### config.mk
export PLATFORM = ihp-sg13g2
export DESIGN_NAME = program_loader
export DESIGN_NICKNAME = d
export VERILOG_FILES = /design/src/rtl/program_loader_pkg.sv /design/src/rtl/loader_word_packer.sv /design/src/rtl/program_loader.sv
export SDC_FILE = /design/constraint.sdc
export NUM_CORES = 1
export LEC_CHECK = 0
export BUFFER_PORTS_ARGS = -buffer_cell sg13g2_buf_4
export CAP_MARGIN = 20
export CORE_MARGIN = 22
export CORE_UTILIZATION = 53
export DETAILED_ROUTE_END_ITERATION = 16
export PLACE_DENSITY = 0.84
export SLEW_MARGIN = 20
export SYNTH_ARGS = -nofsm -noshare
export SYNTH_HDL_FRONTEND = slang
export SYNTH_SLANG_ARGS = --single-unit
export TNS_END_PERCENT = 10
### constraint.sdc
create_clock -name clk -period 2 [get_ports clk]
set_clock_uncertainty 0.05 [all_clocks]
set_input_delay 0.4 -clock clk [delete_from_list [all_inputs] [get_ports clk]]
set_output_delay 0.4 -clock clk [all_outputs]
set_load 0.01 [all_outputs]
### src/rtl/program_loader_pkg.sv
// Shared definitions for the boot-time program loader: host command
// bytes, FSM state encoding, write target selection and a state helper.
package program_loader_pkg;

  // Host command bytes
  localparam logic [7:0] LOADER_CMD_LOAD_I = 8'h01;
  localparam logic [7:0] LOADER_CMD_LOAD_D = 8'h02;
  localparam logic [7:0] LOADER_CMD_RUN    = 8'h03;

  // Loader FSM states
  typedef enum logic [2:0] {
    ST_CMD    = 3'd0,
    ST_LEN_LO = 3'd1,
    ST_LEN_HI = 3'd2,
    ST_DATA   = 3'd3,
    ST_WRITE  = 3'd4,
    ST_RUN    = 3'd5,
    ST_ERR    = 3'd6
  } loader_state_e;

  // Which BRAM the current segment is written into
  typedef enum logic {
    TGT_IMEM = 1'b0,
    TGT_DMEM = 1'b1
  } loader_target_e;

  // States in which the loader is willing to take a host byte
  function automatic logic state_accepts_byte(input loader_state_e st);
    return (st == ST_CMD) || (st == ST_LEN_LO) || (st == ST_LEN_HI) || (st == ST_DATA);
  endfunction

endpackage

### src/rtl/loader_word_packer.sv
// Little-endian byte-to-word packer. The first byte of a word ends up in
// bits 7:0. `word` already includes the byte being shifted this cycle, so
// the caller can capture the complete word on the same edge that
// `word_full` is reported.
module loader_word_packer (
  input  logic        clk,
  input  logic        rst,       // synchronous, active-low
  input  logic        clr,       // restart packing at byte 0
  input  logic        shift_en,  // accept din this cycle
  input  logic [7:0]  din,
  output logic [31:0] word,
  output logic        word_full  // din is the 4th byte of the word
);

  logic [31:0] shift_reg;
  logic [1:0]  byte_idx_reg;

  assign word      = {din, shift_reg[31:8]};
  assign word_full = shift_en && (byte_idx_reg == 2'd3);

  // Shift bytes in from the top; byte index wraps naturally after 4 bytes
  always_ff @(posedge clk) begin
    if (!rst) begin
      shift_reg    <= '0;
      byte_idx_reg <= '0;
    end else if (clr) begin
      shift_reg    <= '0;
      byte_idx_reg <= '0;
    end else if (shift_en) begin
      shift_reg    <= word;
      byte_idx_reg <= byte_idx_reg + 2'd1;
    end
  end

endmodule

### src/rtl/program_loader.sv
// Boot loader for the rv32i_sc core: takes a valid/ready byte stream from
// the host, packs little-endian words into the instruction or data BRAM
// write port, and on RUN releases the PC and hands the data BRAM port to
// the core. All outputs except s_ready are registered.
module program_loader
  import program_loader_pkg::*;
#(
  parameter int DATA_WIDTH = 32,
  parameter int ADDR_WIDTH = 10,
  parameter int MAX_WORDS  = 256
) (
  input  logic                  clk,
  input  logic                  rst,       // synchronous, active-low
  input  logic [7:0]            s_dat,
  input  logic                  s_valid,
  output logic                  s_ready,
  output logic [ADDR_WIDTH-1:0] i_w_addr,
  output logic [DATA_WIDTH-1:0] i_w_dat,
  output logic                  i_w_enb,
  output logic [ADDR_WIDTH-1:0] d_w_addr,
  output logic [DATA_WIDTH-1:0] d_w_dat,
  output logic                  d_w_enb,
  output logic                  pc_stall,
  output logic                  init_done,
  output logic                  err
);

  // Word index must represent 0..MAX_WORDS, one bit wider than a word address
  localparam int IDX_W = ADDR_WIDTH - 1;

  loader_state_e   state_reg, state_next;
  loader_target_e  target_reg, target_next;
  logic [15:0]     len_reg, len_next;
  logic [IDX_W-1:0] word_idx_reg, word_idx_next;

  logic [ADDR_WIDTH-1:0] i_w_addr_reg, i_w_addr_next;
  logic [DATA_WIDTH-1:0] i_w_dat_reg, i_w_dat_next;
  logic                  i_w_enb_reg, i_w_enb_next;
  logic [ADDR_WIDTH-1:0] d_w_addr_reg, d_w_addr_next;
  logic [DATA_WIDTH-1:0] d_w_dat_reg, d_w_dat_next;
  logic                  d_w_enb_reg, d_w_enb_next;
  logic                  pc_stall_reg, pc_stall_next;
  logic                  init_done_reg, init_done_next;
  logic                  err_reg, err_next;

  logic                  handshake;
  logic                  packer_clr;
  logic                  packer_shift;
  logic [31:0]           packed_word;
  logic                  packed_full;
  logic [15:0]           len_full;
  logic [IDX_W-1:0]      word_idx_inc;
  logic                  last_word;
  logic [ADDR_WIDTH-1:0] word_addr;

  // Ready is held low while reset is asserted even though the state is CMD
  assign s_ready   = rst && state_accepts_byte(state_reg);
  assign handshake = s_valid && s_ready;

  assign len_full     = {s_dat, len_reg[7:0]};
  assign word_idx_inc = word_idx_reg + {{(IDX_W-1){1'b0}}, 1'b1};
  assign last_word    = ({{(16-IDX_W){1'b0}}, word_idx_inc} == len_reg);
  assign word_addr    = {word_idx_reg[IDX_W-2:0], 2'b00};

  loader_word_packer u_packer (
    .clk       (clk),
    .rst       (rst),
    .clr       (packer_clr),
    .shift_en  (packer_shift),
    .din       (s_dat),
    .word      (packed_word),
    .word_full (packed_full)
  );

  // Next-state decode; write strobes/addresses are prepared one cycle ahead
  // so they are registered outputs during the WRITE state.
  always_comb begin
    state_next     = state_reg;
    target_next    = target_reg;
    len_next       = len_reg;
    word_idx_next  = word_idx_reg;
    i_w_addr_next  = i_w_addr_reg;
    i_w_dat_next   = i_w_dat_reg;
    i_w_enb_next   = 1'b0;
    d_w_addr_next  = d_w_addr_reg;
    d_w_dat_next   = d_w_dat_reg;
    d_w_enb_next   = 1'b0;
    packer_clr     = 1'b0;
    packer_shift   = 1'b0;

    case (state_reg)
      ST_CMD: begin
        if (handshake) begin
          case (s_dat)
            LOADER_CMD_LOAD_I: begin
              target_next = TGT_IMEM;
              state_next  = ST_LEN_LO;
            end
            LOADER_CMD_LOAD_D: begin
              target_next = TGT_DMEM;
              state_next  = ST_LEN_LO;
            end
            LOADER_CMD_RUN: state_next = ST_RUN;
            default:        state_next = ST_ERR;
          endcase
        end
      end

      ST_LEN_LO: begin
        if (handshake) begin
          len_next[7:0] = s_dat;
          state_next    = ST_LEN_HI;
        end
      end

      ST_LEN_HI: begin
        if (handshake) begin
          len_next = len_full;
          if (len_full == 16'd0) begin
            state_next = ST_CMD;
          end else if (len_full > 16'(MAX_WORDS)) begin
            state_next = ST_ERR;
          end else begin
            word_idx_next = '0;
            packer_clr    = 1'b1;
            state_next    = ST_DATA;
          end
        end
      end

      ST_DATA: begin
        packer_shift = handshake;
        if (packed_full) begin
          state_next = ST_WRITE;
          if (target_reg == TGT_IMEM) begin
            i_w_enb_next  = 1'b1;
            i_w_addr_next = word_addr;
            i_w_dat_next  = DATA_WIDTH'(packed_word);
          end else begin
            d_w_enb_next  = 1'b1;
            d_w_addr_next = word_addr;
            d_w_dat_next  = DATA_WIDTH'(packed_word);
          end
        end
      end

      ST_WRITE: begin
        word_idx_next = word_idx_inc;
        state_next    = last_word ? ST_CMD : ST_DATA;
      end

      ST_RUN:  state_next = ST_RUN;
      ST_ERR:  state_next = ST_ERR;
      default: state_next = ST_ERR;
    endcase

    // Status flags follow the state being entered so they change together
    pc_stall_next  = (state_next != ST_RUN);
    init_done_next = (state_next == ST_RUN);
    err_next       = (state_next == ST_ERR);
  end

  // State and output registers; reset wins over everything, including a pending write
  always_ff @(posedge clk) begin
    if (!rst) begin
      state_reg     <= ST_CMD;
      target_reg    <= TGT_IMEM;
      len_reg       <= '0;
      word_idx_reg  <= '0;
      i_w_addr_reg  <= '0;
      i_w_dat_reg   <= '0;
      i_w_enb_reg   <= 1'b0;
      d_w_addr_reg  <= '0;
      d_w_dat_reg   <= '0;
      d_w_enb_reg   <= 1'b0;
      pc_stall_reg  <= 1'b1;
      init_done_reg <= 1'b0;
      err_reg       <= 1'b0;
    end else begin
      state_reg     <= state_next;
      target_reg    <= target_next;
      len_reg       <= len_next;
      word_idx_reg  <= word_idx_next;
      i_w_addr_reg  <= i_w_addr_next;
      i_w_dat_reg   <= i_w_dat_next;
      i_w_enb_reg   <= i_w_enb_next;
      d_w_addr_reg  <= d_w_addr_next;
      d_w_dat_reg   <= d_w_dat_next;
      d_w_enb_reg   <= d_w_enb_next;
      pc_stall_reg  <= pc_stall_next;
      init_done_reg <= init_done_next;
      err_reg       <= err_next;
    end
  end

  assign i_w_addr  = i_w_addr_reg;
  assign i_w_dat   = i_w_dat_reg;
  assign i_w_enb   = i_w_enb_reg;
  assign d_w_addr  = d_w_addr_reg;
  assign d_w_dat   = d_w_dat_reg;
  assign d_w_enb   = d_w_enb_reg;
  assign pc_stall  = pc_stall_reg;
  assign init_done = init_done_reg;
  assign err       = err_reg;

endmodule

# Yosys cells after proc, flatten, opt, wreduce, memory -nomap -nowiden
# Cells that the tools add are included.
dict set report word_totals {
  input_bits 11
  out_inout_bits 90
  reg_bits 148
}
dict set report classes {
  bitwise 3
  order_cmp 1
  n_mux 23
  add_sub_neg 2
  n_eq_ne 16
  n_reduce_logical 19
}
# operator n
set op_table {}
lappend op_table {{2-to-1 mux 9 bit} 3}
lappend op_table {{2-to-1 mux 3 bit} 6}
lappend op_table {{case mux 3 bit (6 select lines)} 1}
lappend op_table {{case mux 9 bit (2 select lines)} 1}
lappend op_table {{== test 8 x 2 -> 1 bit (second input constant)} 2}
lappend op_table {{== test 9 x 16 -> 1 bit} 1}
lappend op_table {{> comparator 16 x 9 -> 1 bit (second input constant)} 1}
lappend op_table {{logical NOT 16 bit} 1}
lappend op_table {{case mux 8 bit (2 select lines)} 1}
lappend op_table {{AND reduction 3 bit} 5}
lappend op_table {{== test 3 bit (second input constant)} 4}
lappend op_table {{adder 9 x 1 -> 9 bit (second input constant)} 1}
lappend op_table {{== test 8 x 1 -> 1 bit (second input constant)} 1}
lappend op_table {{2-to-1 mux 8 bit} 1}
lappend op_table {{2-to-1 mux 1 bit} 7}
lappend op_table {{== test 3 x 2 -> 1 bit (second input constant)} 2}
lappend op_table {{!= test 2 bit (second input constant)} 3}
lappend op_table {{case mux 3 bit (2 select lines)} 1}
lappend op_table {{AND reduction 4 bit} 1}
lappend op_table {{nonzero test 2 bit} 2}
lappend op_table {{OR reduction 2 bit} 2}
lappend op_table {{== test 3 x 1 -> 1 bit (second input constant)} 1}
lappend op_table {{logical AND 1 bit} 3}
lappend op_table {{logical NOT 3 bit} 1}
lappend op_table {{other kinds (8)} 12}

# Logic depth before layout (Yosys ltp)
# Gate-level depths: netlist (run 1).
dict set report logic_depth {
  word_depth 11
  ltp_mapped 10
  depth_no_buf 6
}

# By module
# From an unflattened synthesis (run 1), not the netlist that was laid out.
dict set report hier_totals {
  cells_unflattened 731
  area_unflattened_um2 12377.8
}
# mod cells_each area_each_um2 seq_area_each_um2 instances
set modules_own_cells {}
lappend modules_own_cells {program_loader 608 9955.6 5584.7 1}
lappend modules_own_cells {loader_word_packer 123 2422.2 1273.7 1}

# Worst setup path after synthesis (run 1)
# No wires, ideal clock.
dict set report synth_timing {
  path_kind {input -> register}
  from {input port s_valid}
  to {register d_w_dat_reg[10], in the netlist d_w_dat[10]}
  required_time_ns 1.833
  arrival_ns 1.327
  setup_slack_ns 0.506
  stages 9
  setup_time_ns 0.117
  cell_sequence {nand3b_1 > buf_4 > nor3_2 > buf_8 > nand4_1 > buf_4 > buf_16 > mux2_1 > and2_1}
}
dict set report synth_between {
  elab_chain_cells 4
}
# item line
set synth_rtl {}
lappend synth_rtl {{start: declaration} program_loader.sv:15} ;# input logic s_valid,
lappend synth_rtl {{logical AND 1 bit} program_loader.sv:58} ;# assign handshake = s_valid && s_ready;
lappend synth_rtl {{2-to-1 mux 1 bit} program_loader.sv:91} ;# case (state_reg)
lappend synth_rtl {{logical AND 1 bit} loader_word_packer.sv:19} ;# assign word_full = shift_en && (byte_idx_reg == 2'd3);
lappend synth_rtl {{AND reduction 3 bit (no line)} --}
lappend synth_rtl {{end signal: assignment} program_loader.sv:188} ;# d_w_dat_reg <= d_w_dat_next;
lappend synth_rtl {{end: declaration} program_loader.sv:40} ;# logic [DATA_WIDTH-1:0] d_w_dat_reg, d_w_dat_next;
# Every way passes these cells.
# A chain may end at the register's enable or synchronous reset.

# Final worst setup path (run 1)
dict set report layout_timing {
  from {register state_reg[2]}
  to {register u_packer.byte_idx_reg[0]}
}
dict set report layout_between {
  elab_chain_cells 9
}
# item line
set layout_rtl {}
lappend layout_rtl {{start: declaration} program_loader.sv:31} ;# loader_state_e state_reg, state_next;
lappend layout_rtl {{start signal: assignment} program_loader.sv:180} ;# state_reg <= state_next;
lappend layout_rtl {{== test 3 x 1 -> 1 bit / logical NOT 3 bit (equally long branches)} program_loader_pkg.sv:29} ;# return (st == ST_CMD) || (st == ST_LEN_LO) || (st == ST_LEN_HI) || (st == ST_DATA);
lappend layout_rtl {{logical OR 1 bit (3 in a row)} program_loader_pkg.sv:29}
lappend layout_rtl {{logical AND 1 bit} program_loader.sv:57} ;# assign s_ready = rst && state_accepts_byte(state_reg);
lappend layout_rtl {{logical AND 1 bit} program_loader.sv:58}
lappend layout_rtl {{2-to-1 mux 1 bit} program_loader.sv:117} ;# if (handshake) begin
lappend layout_rtl {{2-to-1 mux 1 bit} program_loader.sv:91}
lappend layout_rtl {{OR reduction 2 bit (no line)} --}
lappend layout_rtl {{end signal: assignment} loader_word_packer.sv:31} ;# byte_idx_reg <= byte_idx_reg + 2'd1;
lappend layout_rtl {{end: declaration} loader_word_packer.sv:16} ;# logic [1:0] byte_idx_reg;
# Parallel ways exist; a longest one is shown, timed or not.

==> results of run 1 <==
## metal layers
metal	GRT usage [%]	vias to the layer above	share of wire, %
Metal5	0	-	0.080
Metal4	0.299	2	3.8
Metal3	13.3	121	44
Metal2	20.5	2293	52
Metal1	-	2774	-
## layout make-up
type | instances | area share [%]
sequential | 140 | 42.8
multi-input combinational | 457 | 28.8
timing repair buffer | 154 | 11.7
clock buffer | 49 | 9.40
tie | 144 | 6.53
clock inverter | 12 | 0.408
inverter | 10 | 0.340
## where the power goes
group	internal (mW)	switching, mW
combinational	0.0541	0.131
clock	2.39	1.00
sequential	3.82	0.0130
## stage by stage
stage	instance area, µm²	std cells	setup slack (ns)	util [%]
floorplan	13500	812	0.506	-
global placement	14400	905	0.203	62.4
detailed placement	14400	905	0.140	62.4
CTS	16000	966	0.325	69.1
global route	16000	966	0.181	69.1
finish	16000	966	0.319	69.1
## cell families after synthesis
family | after synthesis | share of synthesized area, %
buffers and inverters | 71 | 7.82
DFF | 140 | 55.0
and+or+nand+nor | 287 | 19.8
AOI/OAI and AO/OA | 113 | 9.22
other | 2 | 0.116
xor gates and xnor gates | 11 | 1.28
muxes | 46 | 6.70
## cells in the final DEF, fill, tap and decap left out
cell type / synthesis / routed
or4_1: 2 / 2
nor2b_1: 5 / 5
xor2_1: 3 / 3
tiehi: 1 / 140
tielo: 1 / 4
buf_8: 13 / 36
buf_2: 5 / 1
nand3_1: 9 / 9
a22oi_1: 1 / 1
buf_16: 5 / 16
nand2_1: 113 / 113
nor4_1: 5 / 5
a21oi_2: 18 / 18
xnor2_1: 8 / 8
nor2_2: 3 / 3
a21oi_1: 73 / 73
and2_1: 49 / 49
buf_1: 29 / 54
nor2_1: 17 / 17
a221oi_1: 2 / 2
nor3_2: 4 / 4
nand2b_1: 54 / 54
dfrbpq_1: 140 / 140
nor3_1: 9 / 9
and4_1: 4 / 4
nor2b_2: 1 / 1
or3_1: 1 / 1
nand2_2: 1 / 1
o21ai_1: 16 / 16
inv_1: 10 / 22
nand4_1: 5 / 5
nand3b_1: 3 / 3
a21o_1: 2 / 2
buf_4: 9 / 96
or2_1: 2 / 2
a21o_2: 1 / 1
mux2_1: 46 / 46
## path summary, 6_finish.rpt
check | end | slack, ns | cells past startpoint
worst max-delay path | u_packer.byte_idx_reg[0] | 0.32 | 6
worst min-delay path | i_w_dat[26] | 0.19 | 3
worst max register to register | u_packer.byte_idx_reg[0] | 0.32 | 6
worst min register to register | i_w_dat[9] | 0.26 | 2
## worst max-delay path: cells and delay by family, from the launching register on
family,cells,cell delay [ns]
buffers and inverters,1,0.26
flip-flops,1,0.23
AND/OR/NAND/NOR,5,0.99
==> results.sh, run 1 <==
export IMPL_yosys_cell_types_count=37
export IMPL_vias=5190
export IMPL_postCtsResizedCells=0
export IMPL_num_rows=40
export IMPL_avgSynthCellArea_um2=18.6
export IMPL_fin_tns_setup_ns=0
export IMPL_clkLatencyLatePin_ns=0.37
export IMPL_setup_viol=0
export IMPL_cts_buffer_depth=3
export IMPL_drive_above_1_share_pct=18.3
export IMPL_ys_ff_latch=140
export IMPL_critPathLaunchType="register"
export IMPL_p_per_area_nw_per_um2=462
export IMPL_grt_setup_unrepaired="no"
export IMPL_overflow=0
export IMPL_max_freq_mhz=595
export IMPL_outcome="complete, but fails checks"
export IMPL_worst_pin_slew_ns=0.343
export IMPL_metal2_length_um=12400
export IMPL_nFillCells=1022
export IMPL_cts_sinks=140
export IMPL_track_usage_pct=8.32
export IMPL_nets=967
export IMPL_finalHoldViolations=0
export IMPL_slew_headroom_pct=86.3
export IMPL_slowest_delay_ns=0.29
export IMPL_hpwl_um=17300
export IMPL_grt_pass1_wl_um=37100
export IMPL_violations="max-fanout violations"
export IMPL_grt_max_degree=17
export IMPL_antenna_found_initial=0
export IMPL_fin_hold_ws_ns=0.194
export IMPL_clockRootBuffer="buf_8"
export IMPL_critPathLaunch="state_reg[2]"
export IMPL_ys_seq_area_share_pct=55.0
export IMPL_yosysTopAreaCell="dfrbpq_1"
export IMPL_max_vdd_ir_drop_mv=7.56
export IMPL_n_antenna_cell=0
export IMPL_cts_buffers=49
export IMPL_coreArea_um2=23200
export IMPL_die_w_um=197
export IMPL_crit_type="reg2reg"
export IMPL_cts_tree="built"
export IMPL_required_ns=2.18
export IMPL_synthToLayoutAreaGrowth_pct=28.4
export IMPL_ctsHoldBuffers=0
export IMPL_rr_startpoint="state_reg[2]"
export IMPL_synth_warning_count=1
export IMPL_critical_path_slowest_cell="nand4_1"
export IMPL_port_buffers=96
export IMPL_initial_core_util_pct=53.8
export IMPL_syn_area_um2=12500
export IMPL_drtPass1Iterations=5
export IMPL_post_synth_top_count_cell="dfrbpq_1"
export IMPL_cp_arrival_ns=1.86
export IMPL_wl_per_cell_um=24.7
export IMPL_tapCellCount=0
export IMPL_crit_path_max_fanout=8
export IMPL_synthFlopType="dfrbpq_1"
export IMPL_gp_congestion=0.541
export IMPL_cts_max_level=5
export IMPL_finalPower_mw=7.40
export IMPL_dr_wl_metal4_um=901
export IMPL_clk_pin_slew_ns=0.03
export IMPL_ys_top_cells_by_count="dfrbpq_1 (140), nand2_1 (113), a21oi_1 (73)"
export IMPL_layout_min_cycle_time_ns=1.68
export IMPL_drc=0
export IMPL_synthCells=670
export IMPL_cts_setup_buffers=0
export IMPL_multi_input_area_um2=4620
export IMPL_antenna_left=0
export IMPL_synth_area_leaders="dfrbpq_1 (55%), mux2_1 (6.7%), nand2_1 (6.6%)"
export IMPL_drv_slew=0
export IMPL_cap_violations=0
export IMPL_die_h_um=197
export IMPL_drv_fanout=1
export IMPL_min_from="s_dat[2]"
export IMPL_grt_pass1_vias=5398
export IMPL_drt_iter0_drc=240
export IMPL_via_per_inst=5.37
export IMPL_finalCritPeriodShare_pct=84.1
export IMPL_synth_top_cell_area_share_pct=55.0
export IMPL_io_pins=101
export IMPL_route_metal3_wl_um=10500
export IMPL_ff_latch_area_um2=6860
export IMPL_end_kind="register"
export IMPL_routed_wl_um=23800
export IMPL_die_area_um2=38900
export IMPL_leakage_nw=575
export IMPL_cp_cell_sequence="nand3b_1 > nor3_1 > nand4_1 > nand2_2 > buf_1 > nor2_2"
export IMPL_worst_hold_path_type="in2reg"
Note: power is estimated with default switching activity, not from simulation.
==> run 2: changes to the inputs <==
--- a/config.mk
+++ b/config.mk
@@ -8,9 +8,9 @@
 export BUFFER_PORTS_ARGS = -buffer_cell sg13g2_buf_4
 export CAP_MARGIN = 20
 export CORE_MARGIN = 22
-export CORE_UTILIZATION = 53
+export CORE_UTILIZATION = 52
 export DETAILED_ROUTE_END_ITERATION = 16
-export PLACE_DENSITY = 0.84
+export PLACE_DENSITY = 0.86
 export SLEW_MARGIN = 20
 export SYNTH_ARGS = -nofsm -noshare
 export SYNTH_HDL_FRONTEND = slang
==> constraint.sdc (replaced) <==
create_clock -name clk -period 1.4 [get_ports clk]
set_clock_uncertainty 0.05 [all_clocks]
set_input_delay 0.28 -clock clk [delete_from_list [all_inputs] [get_ports clk]]
set_output_delay 0.28 -clock clk [all_outputs]
set_load 0.01 [all_outputs]
==> results.sh, run 2 (synthesis results as in run 1) <==
export IMPL_io_pins=101
export IMPL_die_h_um=199
export IMPL_die_area_um2=39500
export IMPL_outcome="complete, but fails checks"
export IMPL_crit_type="reg2reg"
export IMPL_crit_path_max_fanout=6
export IMPL_drv_slew=0
export IMPL_cp_cell_sequence="nand3b_1 > buf_4 > nor3_2 > nand4_1 > buf_4 > buf_1 > buf_4 > mux2_1 > and2_1"
export IMPL_worst_hold_path_type="in2reg"
export IMPL_clk_pin_slew_ns=0.03
export IMPL_setup_viol=0
export IMPL_cts_buffers=49
export IMPL_cap_violations=0
export IMPL_synthToLayoutAreaGrowth_pct=32.5
export IMPL_critPathLaunchType="register"
export IMPL_critical_path_slowest_cell="dfrbpq_2"
export IMPL_drc=0
export IMPL_gp_congestion=0.524
export IMPL_antenna_found_initial=0
export IMPL_p_per_area_nw_per_um2=643
export IMPL_slew_headroom_pct=90.8
export IMPL_cts_max_level=5
export IMPL_drv_fanout=1
export IMPL_n_antenna_cell=0
export IMPL_place_inst=946
export IMPL_cts_tree="built"
export IMPL_final_cell_mix="tiehi (140), dfrbpq_1 (139), nand2_1 (112)"
export IMPL_fin_hold_ws_ns=0.0566
export IMPL_cp_top_family="simple AND/OR/NAND/NOR gates"
export IMPL_fin_area_um2=16500
export IMPL_overflow=0
export IMPL_hpwl_um=18100
export IMPL_finalCritPeriodShare_pct=97.4
export IMPL_cts_buffer_depth=3
export IMPL_worst_pin_slew_ns=0.230
export IMPL_finalPower_mw=10.6
export IMPL_track_usage_pct=8.62
export IMPL_nets=1013
export IMPL_slowest_delay_ns=0.20
export IMPL_via_per_inst=5.35
export IMPL_reg2reg_slack_ns=0.04
export IMPL_antenna_left=0
export IMPL_cp_common_cell="buf_4"
export IMPL_fin_tns_setup_ns=0
export IMPL_tapCellCount=0
export IMPL_path_buf_inv=4
export IMPL_grt_setup_unrepaired="yes"
export IMPL_finalHoldViolations=0
export IMPL_coreArea_um2=23400
export IMPL_clkLatencyLatePin_ns=0.37
export IMPL_leakage_nw=559
export IMPL_grt_max_degree=17
export IMPL_num_rows=40
export IMPL_required_ns=1.60
export IMPL_dpl_cell_area_um2=14900
export IMPL_drive_above_1_share_pct=20.8
export IMPL_die_w_um=199
export IMPL_routed_wl_um=25300
export IMPL_max_freq_mhz=733
export IMPL_drtPass1Iterations=5
export IMPL_violations="max-fanout violations"
export IMPL_port_buffers=96
export IMPL_layoutNonFillerInstCount=1012
export IMPL_grt_pass1_wl_um=39000
export IMPL_grt_pass1_vias=5748
export IMPL_max_vdd_ir_drop_mv=7.86
export IMPL_clockRootBuffer="buf_8"
export IMPL_cp_arrival_ns=1.57
export IMPL_wl_per_cell_um=25.0
export IMPL_cts_sinks=140
export IMPL_initial_core_util_pct=53.3
export IMPL_drt_iter0_drc=189
export IMPL_layout_min_cycle_time_ns=1.36
export IMPL_end_kind="register"
export IMPL_final_common_cell="tiehi"
export IMPL_vias=5413
## run 2: cell types whose count changed in the layout (fill, tap and decap cells not counted), sizes merged
cell,before,now
buf,203,249
## run 2: final cells by class
type	instances	area, µm²
sequential	140	6860
fill	1017	6860
multi-input combinational	457	4640
timing repair buffer	200	2340
clock buffer	49	1500
tie	144	1050
clock inverter	12	65.3
inverter	10	54.4
## run 2: layer usage
layer / global-route usage (%) / routed length, µm / up-vias
Metal1: - / - / 2862
Metal2: 21.4 / 13500 / 2406
Metal3: 13.9 / 11100 / 137
Metal4: 0.0567 / 716 / 8
Metal5: 0 / 43 / -
## run 2: repair_timing
item                                    in CTS  in global routing
endpoints found under the setup margin      25                 36
gates cloned                                 0                  0
setup buffers                                1                  4
pin swaps                                    0                  2
hold buffers                                 0                  0
hold endpoints to repair                     0                  0
resized for setup                            1                 10
## run 2: worst paths after layout
path	start	end	cells after the start
max	state_reg[2]	d_w_dat[10]	9
min	s_dat[5]	u_packer.shift_reg[29]	3
max reg2reg	state_reg[2]	d_w_dat[10]	9
min reg2reg	i_w_dat[12]	i_w_dat[12]	2
## run 2: worst min-delay path, stage by stage
cell and delay (ns):
buf_4 0.07, nand2_1 0.04, a21oi_2 0.04
## run 2: power breakdown
part	internal, mW	switching, mW	total (mW)
combinational	0.102	0.205	0.307
sequential	5.45	0.0137	5.47
clock	3.41	1.44	4.85
total	8.96	1.66	10.6
## run 2: through the flow
step           setup WS [ns]  utilization, %
2_1_floorplan         0.0258               -
3_3_place_gp         -0.0860            63.5
3_5_place_dp          -0.199            63.6
4_1_cts               0.0122            70.4
5_1_grt              -0.0194            70.7
6_report              0.0363            70.7
